`config.mk`:
```
export PLATFORM = ihp-sg13g2
export DESIGN_NAME = spi_burst_master
export DESIGN_NICKNAME = d
export VERILOG_FILES = /design/src/rtl/spi_burst_master.sv
export SDC_FILE = /design/constraint.sdc
export NUM_CORES = 1
export LEC_CHECK = 0
export BUFFER_PORTS_ARGS = -buffer_cell sg13g2_buf_2
export CAP_MARGIN = 20
export CORE_MARGIN = 24
export CORE_UTILIZATION = 58
export DETAILED_ROUTE_END_ITERATION = 6
export PLACE_DENSITY_LB_ADDON = 0.2
export SKIP_LAST_GASP = 1
export SLEW_MARGIN = 20
export SYNTH_ARGS = -nofsm -noshare
export SYNTH_HDL_FRONTEND = slang
export SYNTH_SLANG_ARGS = --single-unit
export TNS_END_PERCENT = 1
```
`constraint.sdc`:
```
create_clock -name CLK -period 1.6 [get_ports CLK]
set_input_delay 0.08 -clock CLK [delete_from_list [all_inputs] [get_ports CLK]]
set_output_delay 0.08 -clock CLK [all_outputs]
set_load 0.1 [all_outputs]
```
`src/rtl/spi_burst_master.sv`:
```
// SPI mode-0 burst master: CS-framed command byte, address byte, then 0..MAX_BYTES full-duplex data bytes.
// Optional build macro SPI_LOOPBACK_EN: sample the master's own MOSI instead of the MISO pin.
module spi_burst_master #(
   parameter int CLK_DIV   = 1221,
   parameter int CS_GAP    = 2442,
   parameter int MAX_BYTES = 8,
   localparam int NW       = $clog2(MAX_BYTES + 1)
) (
   input  logic          CLK,
   input  logic          RESET,
   input  logic          START,
   input  logic [7:0]    CMD,
   input  logic [7:0]    ADDR,
   input  logic [NW-1:0] NBYTES,
   input  logic [7:0]    TX_DATA,
   input  logic          MISO,
   output logic          TX_REQ,
   output logic [NW-1:0] BYTE_IDX,
   output logic [7:0]    RX_DATA,
   output logic          RX_VALID,
   output logic          BUSY,
   output logic          DONE,
   output logic          CS,
   output logic          SCLK,
   output logic          MOSI
);

   localparam int BW = $clog2(16 + 8 * MAX_BYTES + 1);
   localparam int TW = $clog2(((CLK_DIV > CS_GAP) ? CLK_DIV : CS_GAP) + 1);
   localparam int HW = $clog2(CLK_DIV + 1);

   typedef enum logic [2:0] {IDLE, SETUP, SHIFT, HOLD, GAP} state_t;
   state_t state, state_nxt;

   logic [TW-1:0] tmr;
   logic [HW-1:0] hp_cnt;
   logic          sclk_q;
   logic [15:0]   sr;
   logic [7:0]    rx_sr, rx_data_q;
   logic [BW-1:0] bcnt, last_bit;
   logic [NW-1:0] nbytes_q, byte_idx_q, byte_sel, k_tx, k_rx, nbytes_clamped;
   logic          accept, hp_last, rise, fall, at_boundary, samp;

   // bcnt is the index of the bit currently on the wire; bits 0..15 are the header
   assign hp_last        = (hp_cnt == HW'(CLK_DIV - 1));
   assign rise           = (state == SHIFT) && !sclk_q && hp_last;
   assign fall           = (state == SHIFT) &&  sclk_q && hp_last;
   assign last_bit       = BW'({nbytes_q, 3'b000}) + BW'(15);
   assign byte_sel       = NW'(bcnt >> 3);
   assign k_tx           = byte_sel - NW'(1);
   assign k_rx           = byte_sel - NW'(2);
   assign at_boundary    = fall && (bcnt[2:0] == 3'd7);
   assign nbytes_clamped = (NBYTES > NW'(MAX_BYTES)) ? NW'(MAX_BYTES) : NBYTES;

   assign TX_REQ   = at_boundary && (bcnt >= BW'(15)) && (k_tx < nbytes_q);
   assign RX_VALID = at_boundary && (bcnt >= BW'(23));
   assign BYTE_IDX = TX_REQ ? k_tx : (RX_VALID ? k_rx : byte_idx_q);
   assign RX_DATA  = RX_VALID ? rx_sr : rx_data_q;
   assign CS       = (state == IDLE) || (state == GAP);
   assign SCLK     = sclk_q;
   assign MOSI     = ((state == SETUP) || (state == SHIFT)) ? sr[15] : 1'b0;
   assign BUSY     = (state != IDLE) && !DONE;

`ifdef SPI_LOOPBACK_EN
   assign samp = MOSI;
`else
   assign samp = MISO;
`endif

   always_ff @(posedge CLK) begin
      if (RESET) state <= IDLE;
      else       state <= state_nxt;
   end

   always_comb begin
      state_nxt = state;
      accept    = 1'b0;
      DONE      = 1'b0;
      case (state)
         IDLE: begin
            if (START) begin
               accept    = 1'b1;
               state_nxt = SETUP;
            end
         end
         SETUP: if (tmr == TW'(CLK_DIV - 1)) state_nxt = SHIFT;
         SHIFT: if (fall && (bcnt == last_bit)) state_nxt = HOLD;
         HOLD:  if (tmr == TW'(CLK_DIV - 1)) state_nxt = GAP;
         GAP: begin
            if (tmr == TW'(CS_GAP - 1)) begin
               DONE = 1'b1;
               if (START) begin
                  accept    = 1'b1;
                  state_nxt = SETUP;
               end else begin
                  state_nxt = IDLE;
               end
            end
         end
         default: state_nxt = IDLE;
      endcase
   end

   always_ff @(posedge CLK) begin
      if (RESET) begin
         tmr        <= '0;
         hp_cnt     <= '0;
         sclk_q     <= 1'b0;
         sr         <= '0;
         rx_sr      <= '0;
         rx_data_q  <= '0;
         bcnt       <= '0;
         nbytes_q   <= '0;
         byte_idx_q <= '0;
      end else begin
         if ((state_nxt != state) || (state == IDLE) || (state == SHIFT)) tmr <= '0;
         else                                                           tmr <= tmr + TW'(1);

         if ((state == SHIFT) && (state_nxt == SHIFT)) hp_cnt <= hp_last ? '0 : hp_cnt + HW'(1);
         else                                          hp_cnt <= '0;

         if ((state == SHIFT) && hp_last) sclk_q <= ~sclk_q;

         // next data byte is fetched on the same falling edge that shifts it onto MOSI
         if (accept) begin
            sr       <= {CMD, ADDR};
            bcnt     <= '0;
            nbytes_q <= nbytes_clamped;
         end else if (fall) begin
            sr   <= TX_REQ ? {TX_DATA, 8'h00} : {sr[14:0], 1'b0};
            bcnt <= bcnt + BW'(1);
         end

         if (rise)     rx_sr     <= {rx_sr[6:0], samp};
         if (RX_VALID) rx_data_q <= rx_sr;

         if (accept)        byte_idx_q <= '0;
         else if (TX_REQ)   byte_idx_q <= k_tx;
         else if (RX_VALID) byte_idx_q <= k_rx;
      end
   end

endmodule
```
==> metrics.yaml, run 1 <==
grt_pass1_wl_um: 22970
hold_class: "in -> reg"
power_density_mw_per_mm2: 421.9
grt_pass1_vias: 3616
crit_arrival_ns: 1.72
n_tap_cell: 0
dr_wl_metal3_um: 5805
fin_crit_ns: 1.797
max_freq_mhz: 556.4
finalSetupTns_ns: -2.956
cpMostUsedCell: "a221oi_1"
viasPerCell: 5.514
gp_congestion: 0.5234
dr.pass1.iters: 5
synth_top_area_share: 0.4927
finalCritPeriodShare: 1.123
setup_violations: 34
track_usage: 0.07735
drt_iter0_drc: 235
multi_input_area_mm2: 0.003326
nets: 678
ys_ff_latch: 74
ys_warn_count: 1
die_w_um: 160.6
antenna_found_initial: 0
coreArea_mm2: 0.01231
routed-via-count: 3634
crit_buf_inv: 2
htreeDepth: 4
worst_pin_slew_ns: 0.2426
timing.hold.ws_ns: 0.03563
synth.yosys.seq_area_share: 0.4927
dp_hpwl_um: 10530
wirelength_um: 14330
dieArea_mm2: 0.02580
fill_cells: 485
die_y_um: 160.6
finClkSkew_ns: 0.005547
clock_path_buffers: 2
p_leak_uw: 0.2348
rows: 29
synth_top_flop_cell: "dfrbpq_1"
endpoint_kind: "output port"
clk_pin_slew_ns: 0.04
start_kind: "flip-flop"
vdd_drop_max_mv: 7.081
numCtsBuffers: 17
p_total_uw: 4120
drive_gt1_frac: 0.1760
gr-total-overflow: 0
ys_top_cells_by_area: "dfrbpq_1, nor2_1, nand2_1"
clock-sinks: 74
post_synth.cell_area_avg_um2: 16.57
netlist_area_mm2: 0.007357
cp_cell_sequence: "nand2_1 > a21oi_1 > or4_1 > a221oi_1 > a221oi_1 > a221oi_1 > buf_2 > buf_16"
syn_inst: 444
finalHoldViolations: 0
cp.required_ns: 1.52
drv_fanout: 1
regArea_mm2: 0.003643
slew_headroom: 0.9032
critPathSlowestCell: "or4_1"
n_antenna_cell: 0
start_util: 0.5976
finalMaxSlewViolations: 0
route.layer.metal2.wl_um: 7919
violations: "max-fanout violations, negative setup slack"
yosysTopAreaCell: "dfrbpq_1"
clk_latency_ns: 0.34
synthToLayoutAreaGrowth_pct: 32.73
crit_path_max_fanout: 6
grt_max_degree: 17
port_buffers: 50
ctsRootBufferMaster: "buf_4"
wl_per_cell_um: 21.74
io_pins: 51
drc_errors: 0
max_cap_violations: 0
cts_tree: "done"
yosysUniqueCellTypes: 36
max_stage_delay_ns: 0.25
layout_commonest_cell: "tiehi"
crit_family: "compound AO/OA/AOI/OAI gates"
fin_ws_ns: -0.1972
criticalPathCategory: "reg -> out"
wl_metal4_um: 525
rsz0062_at_grt: "true"
status: "finished with violations"
final_cell_mix: "tiehi, dfrbpq_1, buf_1"
postRouteAntennaNets: 0
==> flip-flops by register name, summed over array words and instances, names as in the netlist <==
| register | flops |
|---|---|
| sr | 16 |
| tmr | 12 |
| hp_cnt | 11 |
| rx_data_q | 8 |
| rx_sr | 8 |
| bcnt | 7 |
| byte_idx_q | 4 |
| nbytes_q | 4 |
| state | 3 |
| SCLK | 1 |
==> synthesized netlist by cell type (3+ instances only) <==
cell / instances
buf_4: 5
nand2_1: 46
inv_1: 12
nor3_1: 12
buf_1: 13
mux2_2: 5
nand2b_1: 14
o21ai_1: 20
dfrbpq_1: 74
buf_2: 4
xnor2_1: 21
a21o_1: 3
nand3b_1: 4
a22oi_1: 5
nand4_1: 6
or2_1: 5
a21oi_1: 31
nor4_1: 7
buf_8: 4
and2_1: 13
mux2_1: 11
nor2b_1: 6
a221oi_1: 5
nor2_1: 60
and3_1: 3
xor2_1: 13
nand3_1: 29
==> worst register-to-register path: stages, from the launching register on <==
cell,delay [ns]
dfrbpq_2,0.23
nand2_1,0.06
a21oi_1,0.13
or4_1,0.25
a221oi_1,0.19
buf_2,0.13
buf_1,0.07
buf_1,0.09
nand2_2,0.08
buf_4,0.12
mux2_2,0.15
o21ai_1,0.09
==> cell type report <==
class	instances	share of cell area
clock buffers	26	0.04682
clock inverters	6	0.003344
inverters	13	0.008547
multi-input cells	328	0.3406
flip-flops and latches	74	0.3731
tie cells	74	0.05500
repair buffers	138	0.1726
==> where the power goes <==
part / internal [µW] / switching [µW] / total [µW]
sequential: 2540 / 15.4 / 2560
clock: 828 / 533 / 1360
combinational: 84.6 / 114 / 199
total: 3460 / 663 / 4120
==> layer usage <==
layer | global-route usage | share of wire | vias to the layer above
Metal2 | 0.2125 | 0.55 | 1637
Metal3 | 0.1090 | 0.41 | 90
Metal1 | - | - | 1897
Metal5 | 0 | 0.0052 | -
Metal4 | 0 | 0.037 | 10
==> kinds of logic after synthesis <==
kind of cell,after synthesis,share of synthesized area
buf+inv,41,0.06412
other cells,1,0.0009865
xor+xnor,34,0.06708
simple gates,214,0.2491
mux,16,0.04069
compound gates,64,0.08530
flops,74,0.4927
==> through the flow <==
| step | std cells | area, µm² | setup slack, ns | util |
|---|---|---|---|---|
| 2_1_floorplan | 517 | 7911 | -0.6092 | - |
| 4_1_cts | 651 | 9678 | -0.1426 | 0.7860 |
| 5_1_grt | 659 | 9765 | -0.3076 | 0.7931 |
| 6_report | 659 | 9765 | -0.1972 | 0.7931 |
| 3_3_place_gp | 584 | 8666 | 0.04942 | 0.7038 |
| 3_5_place_dp | 584 | 8666 | -0.01526 | 0.7038 |
==> final timing paths <==
| check | start | to | slack, ns | cells after the start |
|---|---|---|---|---|
| max | bcnt[5] | BYTE_IDX[0] | -0.20 | 8 |
| min | RESET | rx_sr[6] | 0.04 | 3 |
| max reg2reg | bcnt[5] | sr[11] | -0.12 | 11 |
| min reg2reg | sr[1] | sr[2] | 0.30 | 2 |
==> timing repair <==
item | CTS | global route
pin swaps | 10 | 7
resized for setup | 23 | 7
setup buffers | 14 | 8
hold endpoints to repair | 21 | 0
hold buffers | 21 | 0
setup endpoints to repair | 24 | 52
Power figures use the tool's default switching activity.
==> inputs of run 2 (changes only) <==
--- a/config.mk
+++ b/config.mk
@@ -11,7 +11,6 @@
 export CORE_UTILIZATION = 58
 export DETAILED_ROUTE_END_ITERATION = 6
 export PLACE_DENSITY_LB_ADDON = 0.2
-export SKIP_LAST_GASP = 1
 export SLEW_MARGIN = 20
 export SYNTH_ARGS = -nofsm -noshare
 export SYNTH_HDL_FRONTEND = slang
==> metrics.yaml, run 2 (same netlist as run 1, synthesis figures left out) <==
fin_ws_ns: -0.1741
clock-sinks: 74
largest_register_ffs: 16
vdd_drop_max_mv: 5.627
nets: 675
fin_crit_ns: 1.774
drt_iter0_drc: 292
gr-total-overflow: 0
finalHoldViolations: 0
rrSetupSlack_ns: 0
rows: 29
hold_depth: 3
setup_violations: 13
die_w_um: 160.6
grt_pass1_wl_um: 22950
n_antenna_cell: 0
fin_cells: 656
postRouteAntennaNets: 0
regMostFlops: "sr"
drv_fanout: 1
worst_pin_slew_ns: 0.2333
status: "finished with violations"
n_tap_cell: 0
top_regs: "sr: 16 flops, tmr: 12 flops, hp_cnt: 11 flops"
ctsRootBufferMaster: "buf_4"
slew_headroom: 0.9070
rsz0062_at_grt: "true"
drive_gt1_frac: 0.2027
wirelength_um: 14370
finalCritPeriodShare: 1.109
dr.pass1.iters: 5
die_y_um: 160.6
start_util: 0.5976
htreeDepth: 4
critPathSlowestCell: "a221oi_1"
wl_per_cell_um: 21.91
violations: "max-fanout violations, negative setup slack"
hold_class: "in -> reg"
dp_cells: 584
max_cap_violations: 0
antenna_found_initial: 0
final_cell_mix: "tiehi, dfrbpq_1, nor2_1"
viasPerCell: 5.503
drc_errors: 0
dieArea_mm2: 0.02580
max_freq_mhz: 563.7
worst-r2r-cell-count: 10
endpoint_kind: "output port"
crit_arrival_ns: 1.69
routed-via-count: 3610
track_usage: 0.07739
synthToLayoutAreaGrowth_pct: 33.96
regArea_mm2: 0.003645
criticalPathCategory: "reg -> out"
finClkSkew_ns: 0.007013
fill_cells: 471
finalMaxSlewViolations: 0
start_kind: "flip-flop"
clk_pin_slew_ns: 0.03
layout_commonest_cell: "tiehi"
crit_path_max_fanout: 5
gp_congestion: 0.5234
port_buffers: 50
coreArea_mm2: 0.01231
clk_latency_ns: 0.34
route.layer.metal2.wl_um: 8002
max_stage_delay_ns: 0.23
dr_wl_metal3_um: 5834
p_leak_uw: 0.2334
power_density_mw_per_mm2: 418.3
cts_tree: "done"
utilization: 0.8005
clock_path_buffers: 2
grt_pass1_vias: 3630
place_ws_ns: -0.01526
multi_input_area_mm2: 0.003377
io_pins: 51
finalSetupTns_ns: -1.098
numCtsBuffers: 17
cp.required_ns: 1.52
wl_metal4_um: 472
grt_max_degree: 17
dp_hpwl_um: 10530
cp_cell_sequence: "nand2b_1 > a221oi_1 > or3_1 > a221oi_1 > buf_2 > buf_2 > a221oi_1 > buf_2 > buf_16"
run 2: cell types whose count changed in the layout (fill, tap and decap cells not counted), moves of 3 or more:
cell / before / now
buf_1: 62 / 55
buf_8: 18 / 22
nor2_1: 59 / 56
nor2_2: 2 / 5
run 2: routing by layer:
layer | part of all wire | vias to the layer above | track usage
Metal5 | 0.0043 | - | 0
Metal4 | 0.033 | 5 | 0.0003483
Metal3 | 0.41 | 80 | 0.1092
Metal2 | 0.56 | 1633 | 0.2119
Metal1 | - | 1892 | -
run 2: final cells by class:
class	instances	area share
Sequential cell	74	0.3698
Multi-Input combinational cell	328	0.3426
Timing Repair Buffer	135	0.1749
Tie cell	74	0.05449
Clock buffer	26	0.04639
Inverter	13	0.008468
Clock inverter	6	0.003314
run 2: stage by stage:
step	cell area, µm²	hold WS (ns)	power, µW
4_1_cts	9743	0.02952	4142
2_1_floorplan	7911	0.1787	2693
5_1_grt	9856	0.01828	4263
6_report	9856	0.03950	4123
3_3_place_gp	8666	0.2473	2742
3_5_place_dp	8666	0.2505	2746
run 2: timing repair:
item,CTS,global route
hold buffers,21,0
resized for setup,36,18
setup endpoints to repair,24,52
pin swaps,12,10
hold endpoints to repair,21,0
setup buffers,14,5
run 2: worst paths after layout:
kind / from / end
worst min register to register: byte_idx_q[3] / byte_idx_q[3]
worst max-delay path: bcnt[3] / BYTE_IDX[0]
worst max register to register: bcnt[5] / sr[11]
worst min-delay path: RESET / rx_sr[6]
run 2: worst max-delay path: cells and delay by family (launching register included):
kind                   cells  cell delay [ns]
AOI/OAI and AO/OA          3             0.48
buffers and inverters      4             0.42
DFF                        1             0.21
and+or+nand+nor            2             0.26
run 2: report_power, final:
| part | internal (µW) | total (µW) | switching (µW) |
|---|---|---|---|
| Sequential | 2540 | 2560 | 15.8 |
| Clock | 828 | 1360 | 532 |
| Combinational | 87.6 | 203 | 115 |
==> inputs of run 3 (changes only) <==
--- a/config.mk
+++ b/config.mk
@@ -8,9 +8,11 @@
 export BUFFER_PORTS_ARGS = -buffer_cell sg13g2_buf_2
 export CAP_MARGIN = 20
 export CORE_MARGIN = 24
-export CORE_UTILIZATION = 58
+export CORE_UTILIZATION = 60
+export CTS_BUF_LIST = sg13g2_buf_4
 export DETAILED_ROUTE_END_ITERATION = 6
-export PLACE_DENSITY_LB_ADDON = 0.2
+export PLACE_DENSITY = 0.88
+export REMOVE_ABC_BUFFERS = 1
 export SLEW_MARGIN = 20
 export SYNTH_ARGS = -nofsm -noshare
 export SYNTH_HDL_FRONTEND = slang
==> metrics.yaml, run 3 (same netlist as run 1, synthesis figures left out) <==
internal_power_uw: 3023
cp.required_ns: 1.52
pwr-share-seq: 0.712
cpMostUsedCell: "a221oi_1"
drv_fanout: 1
dr_wl_metal3_um: 5846
p_leak_uw: 0.2091
rsz0062_at_grt: "true"
routed-via-count: 3733
fin_crit_ns: 1.817
clk_pin_slew_ns: 0.04
die_w_um: 158.7
io_pins: 51
rrSetupSlack_ns: -0.20
clock-sinks: 74
rows: 28
nets: 674
track_usage: 0.07947
power_density_mw_per_mm2: 375.7
hold_class: "in -> reg"
regMostFlops: "sr"
antenna_found_initial: 0
criticalPathCategory: "reg -> out"
timing.rr.start: "bcnt[5]"
violations: "max-fanout violations, negative setup slack"
clock_path_buffers: 2
dp_hpwl_um: 10690
wl_metal4_um: 1084
vdd_drop_max_mv: 6.736
hold_depth: 3
final_cell_area_mm2: 0.009542
n_antenna_cell: 0
worst-path-stages: 8
port_buffers: 50
synthToLayoutAreaGrowth_pct: 29.69
clk_latency_ns: 0.29
postRouteAntennaNets: 0
numCtsBuffers: 17
gr-total-overflow: 0
wl_per_cell_um: 22.87
p_sw_frac: 0.1569
gp_congestion: 0.5194
endpoint_kind: "output port"
n_tap_cell: 0
holdPathEnd: "sr[1]"
dr.max_layer_used: "Metal4"
max_stage_delay_ns: 0.25
grt_pass1_wl_um: 23410
route.layer.metal2.wl_um: 7844
htreeDepth: 4
max_cap_violations: 0
dp_cells: 584
finalCritPeriodShare: 1.135
drc_errors: 0
setup_violations: 27
cts_tree: "done"
drt_iter0_drc: 256
top_regs: "sr: 16 flops, tmr: 12 flops, hp_cnt: 11 flops"
ctsRootBufferMaster: "buf_4"
cp_cell_sequence: "or3_2 > nand2_2 > or4_1 > a221oi_1 > a221oi_1 > a221oi_1 > buf_2 > buf_16"
coreArea_mm2: 0.01168
critPathSlowestCell: "dfrbpq_2"
die_y_um: 158.7
fin_ws_ns: -0.2166
netSwitchingPower_uw: 562.6
p_comb_frac: 0.058
clkPwrFrac: 0.230
crit_arrival_ns: 1.74
reg2reg_to: "byte_idx_q[0]"
fin_cells: 646
finalHoldViolations: 0
place_area_mm2: 0.008664
wirelength_um: 14780
crit_family: "compound AO/OA/AOI/OAI gates"
dr.pass1.iters: 4
grt_pass1_vias: 3665
finClkSkew_ns: 0.006946
grt_max_degree: 17
worst-r2r-cell-count: 12
hold_start: "ADDR[1]"
viasPerCell: 5.779
finalMaxSlewViolations: 0
layout_commonest_cell: "tiehi"
max_freq_mhz: 550.5
start_util: 0.6297
drive_gt1_frac: 0.1811
final_cell_mix: "tiehi, dfrbpq_1, nor2_1, buf_1, nand2_1"
worst_pin_slew_ns: 0.2709
crit_path_max_fanout: 6
crit_buf_inv: 2
start_kind: "flip-flop"
largest_register_ffs: 16
status: "finished with violations"
dieArea_mm2: 0.02520
slew_headroom: 0.8920
[run 3: cell type report]
type / count / area, µm²
timing repair buffer: 134 / 1658
tie: 74 / 537.1
clock inverter: 6 / 32.66
multi-input combinational: 328 / 3346
fill: 427 / 2143
sequential: 74 / 3636
inverter: 13 / 85.28
clock buffer: 17 / 246.8
[run 3: per-stage QoR]
stage	util	setup slack [ns]	TNS [ns]	hold slack, ns	power, µW
2_1_floorplan	-	-1.328	-20.04	0.1327	2673
3_3_place_gp	0.7415	-0.04776	-0.1159	0.2458	2743
3_5_place_dp	0.7415	-0.1468	-1.410	0.2514	2753
4_1_cts	0.8076	-0.1399	-1.419	0.004186	3584
5_1_grt	0.8166	-0.4069	-6.756	0.0005150	3697
6_report	0.8166	-0.2166	-2.583	0.02285	3585
[run 3: worst min-delay path, cell delays in order]
cell     delay (ns)
buf_2          0.06
o21ai_1        0.09
a21oi_1        0.04
[run 3: what timing repair did]
action | in CTS | in global routing
gates resized for setup | 32 | 12
setup buffers | 21 | 4
hold buffers | 13 | 2
hold endpoints to repair | 14 | 2
pin swaps | 32 | 9
endpoints found under the setup margin | 32 | 56
[run 3: worst max-delay path by stage]
stage / slack (ns) / startpoint / end
6_report: -0.22 / bcnt[5] / BYTE_IDX[0]
5_1_grt: -0.41 / bcnt[5] / BYTE_IDX[0]
4_1_cts: -0.14 / bcnt[5] / BYTE_IDX[0]
3_5_place_dp: -0.15 / bcnt[5] / sr[15]
3_3_place_gp: -0.05 / bcnt[5] / sr[15]
2_1_floorplan: -1.33 / SCLK / byte_idx_q[0]
[run 3: power by group through the flow]
stage | Clock, µW | Sequential, µW | Combinational, µW
floorplan | 0 | 2580 | 93.5
global placement | 0 | 2580 | 161
detailed placement | 0 | 2580 | 169
CTS | 837 | 2550 | 194
global route | 916 | 2550 | 228
finish | 824 | 2550 | 207
[run 3: metal layers]
layer | global-route usage | up-vias
Metal4 | 0.005952 | 0
Metal1 | - | 1877
Metal5 | 0 | -
Metal3 | 0.1118 | 186
Metal2 | 0.2122 | 1670
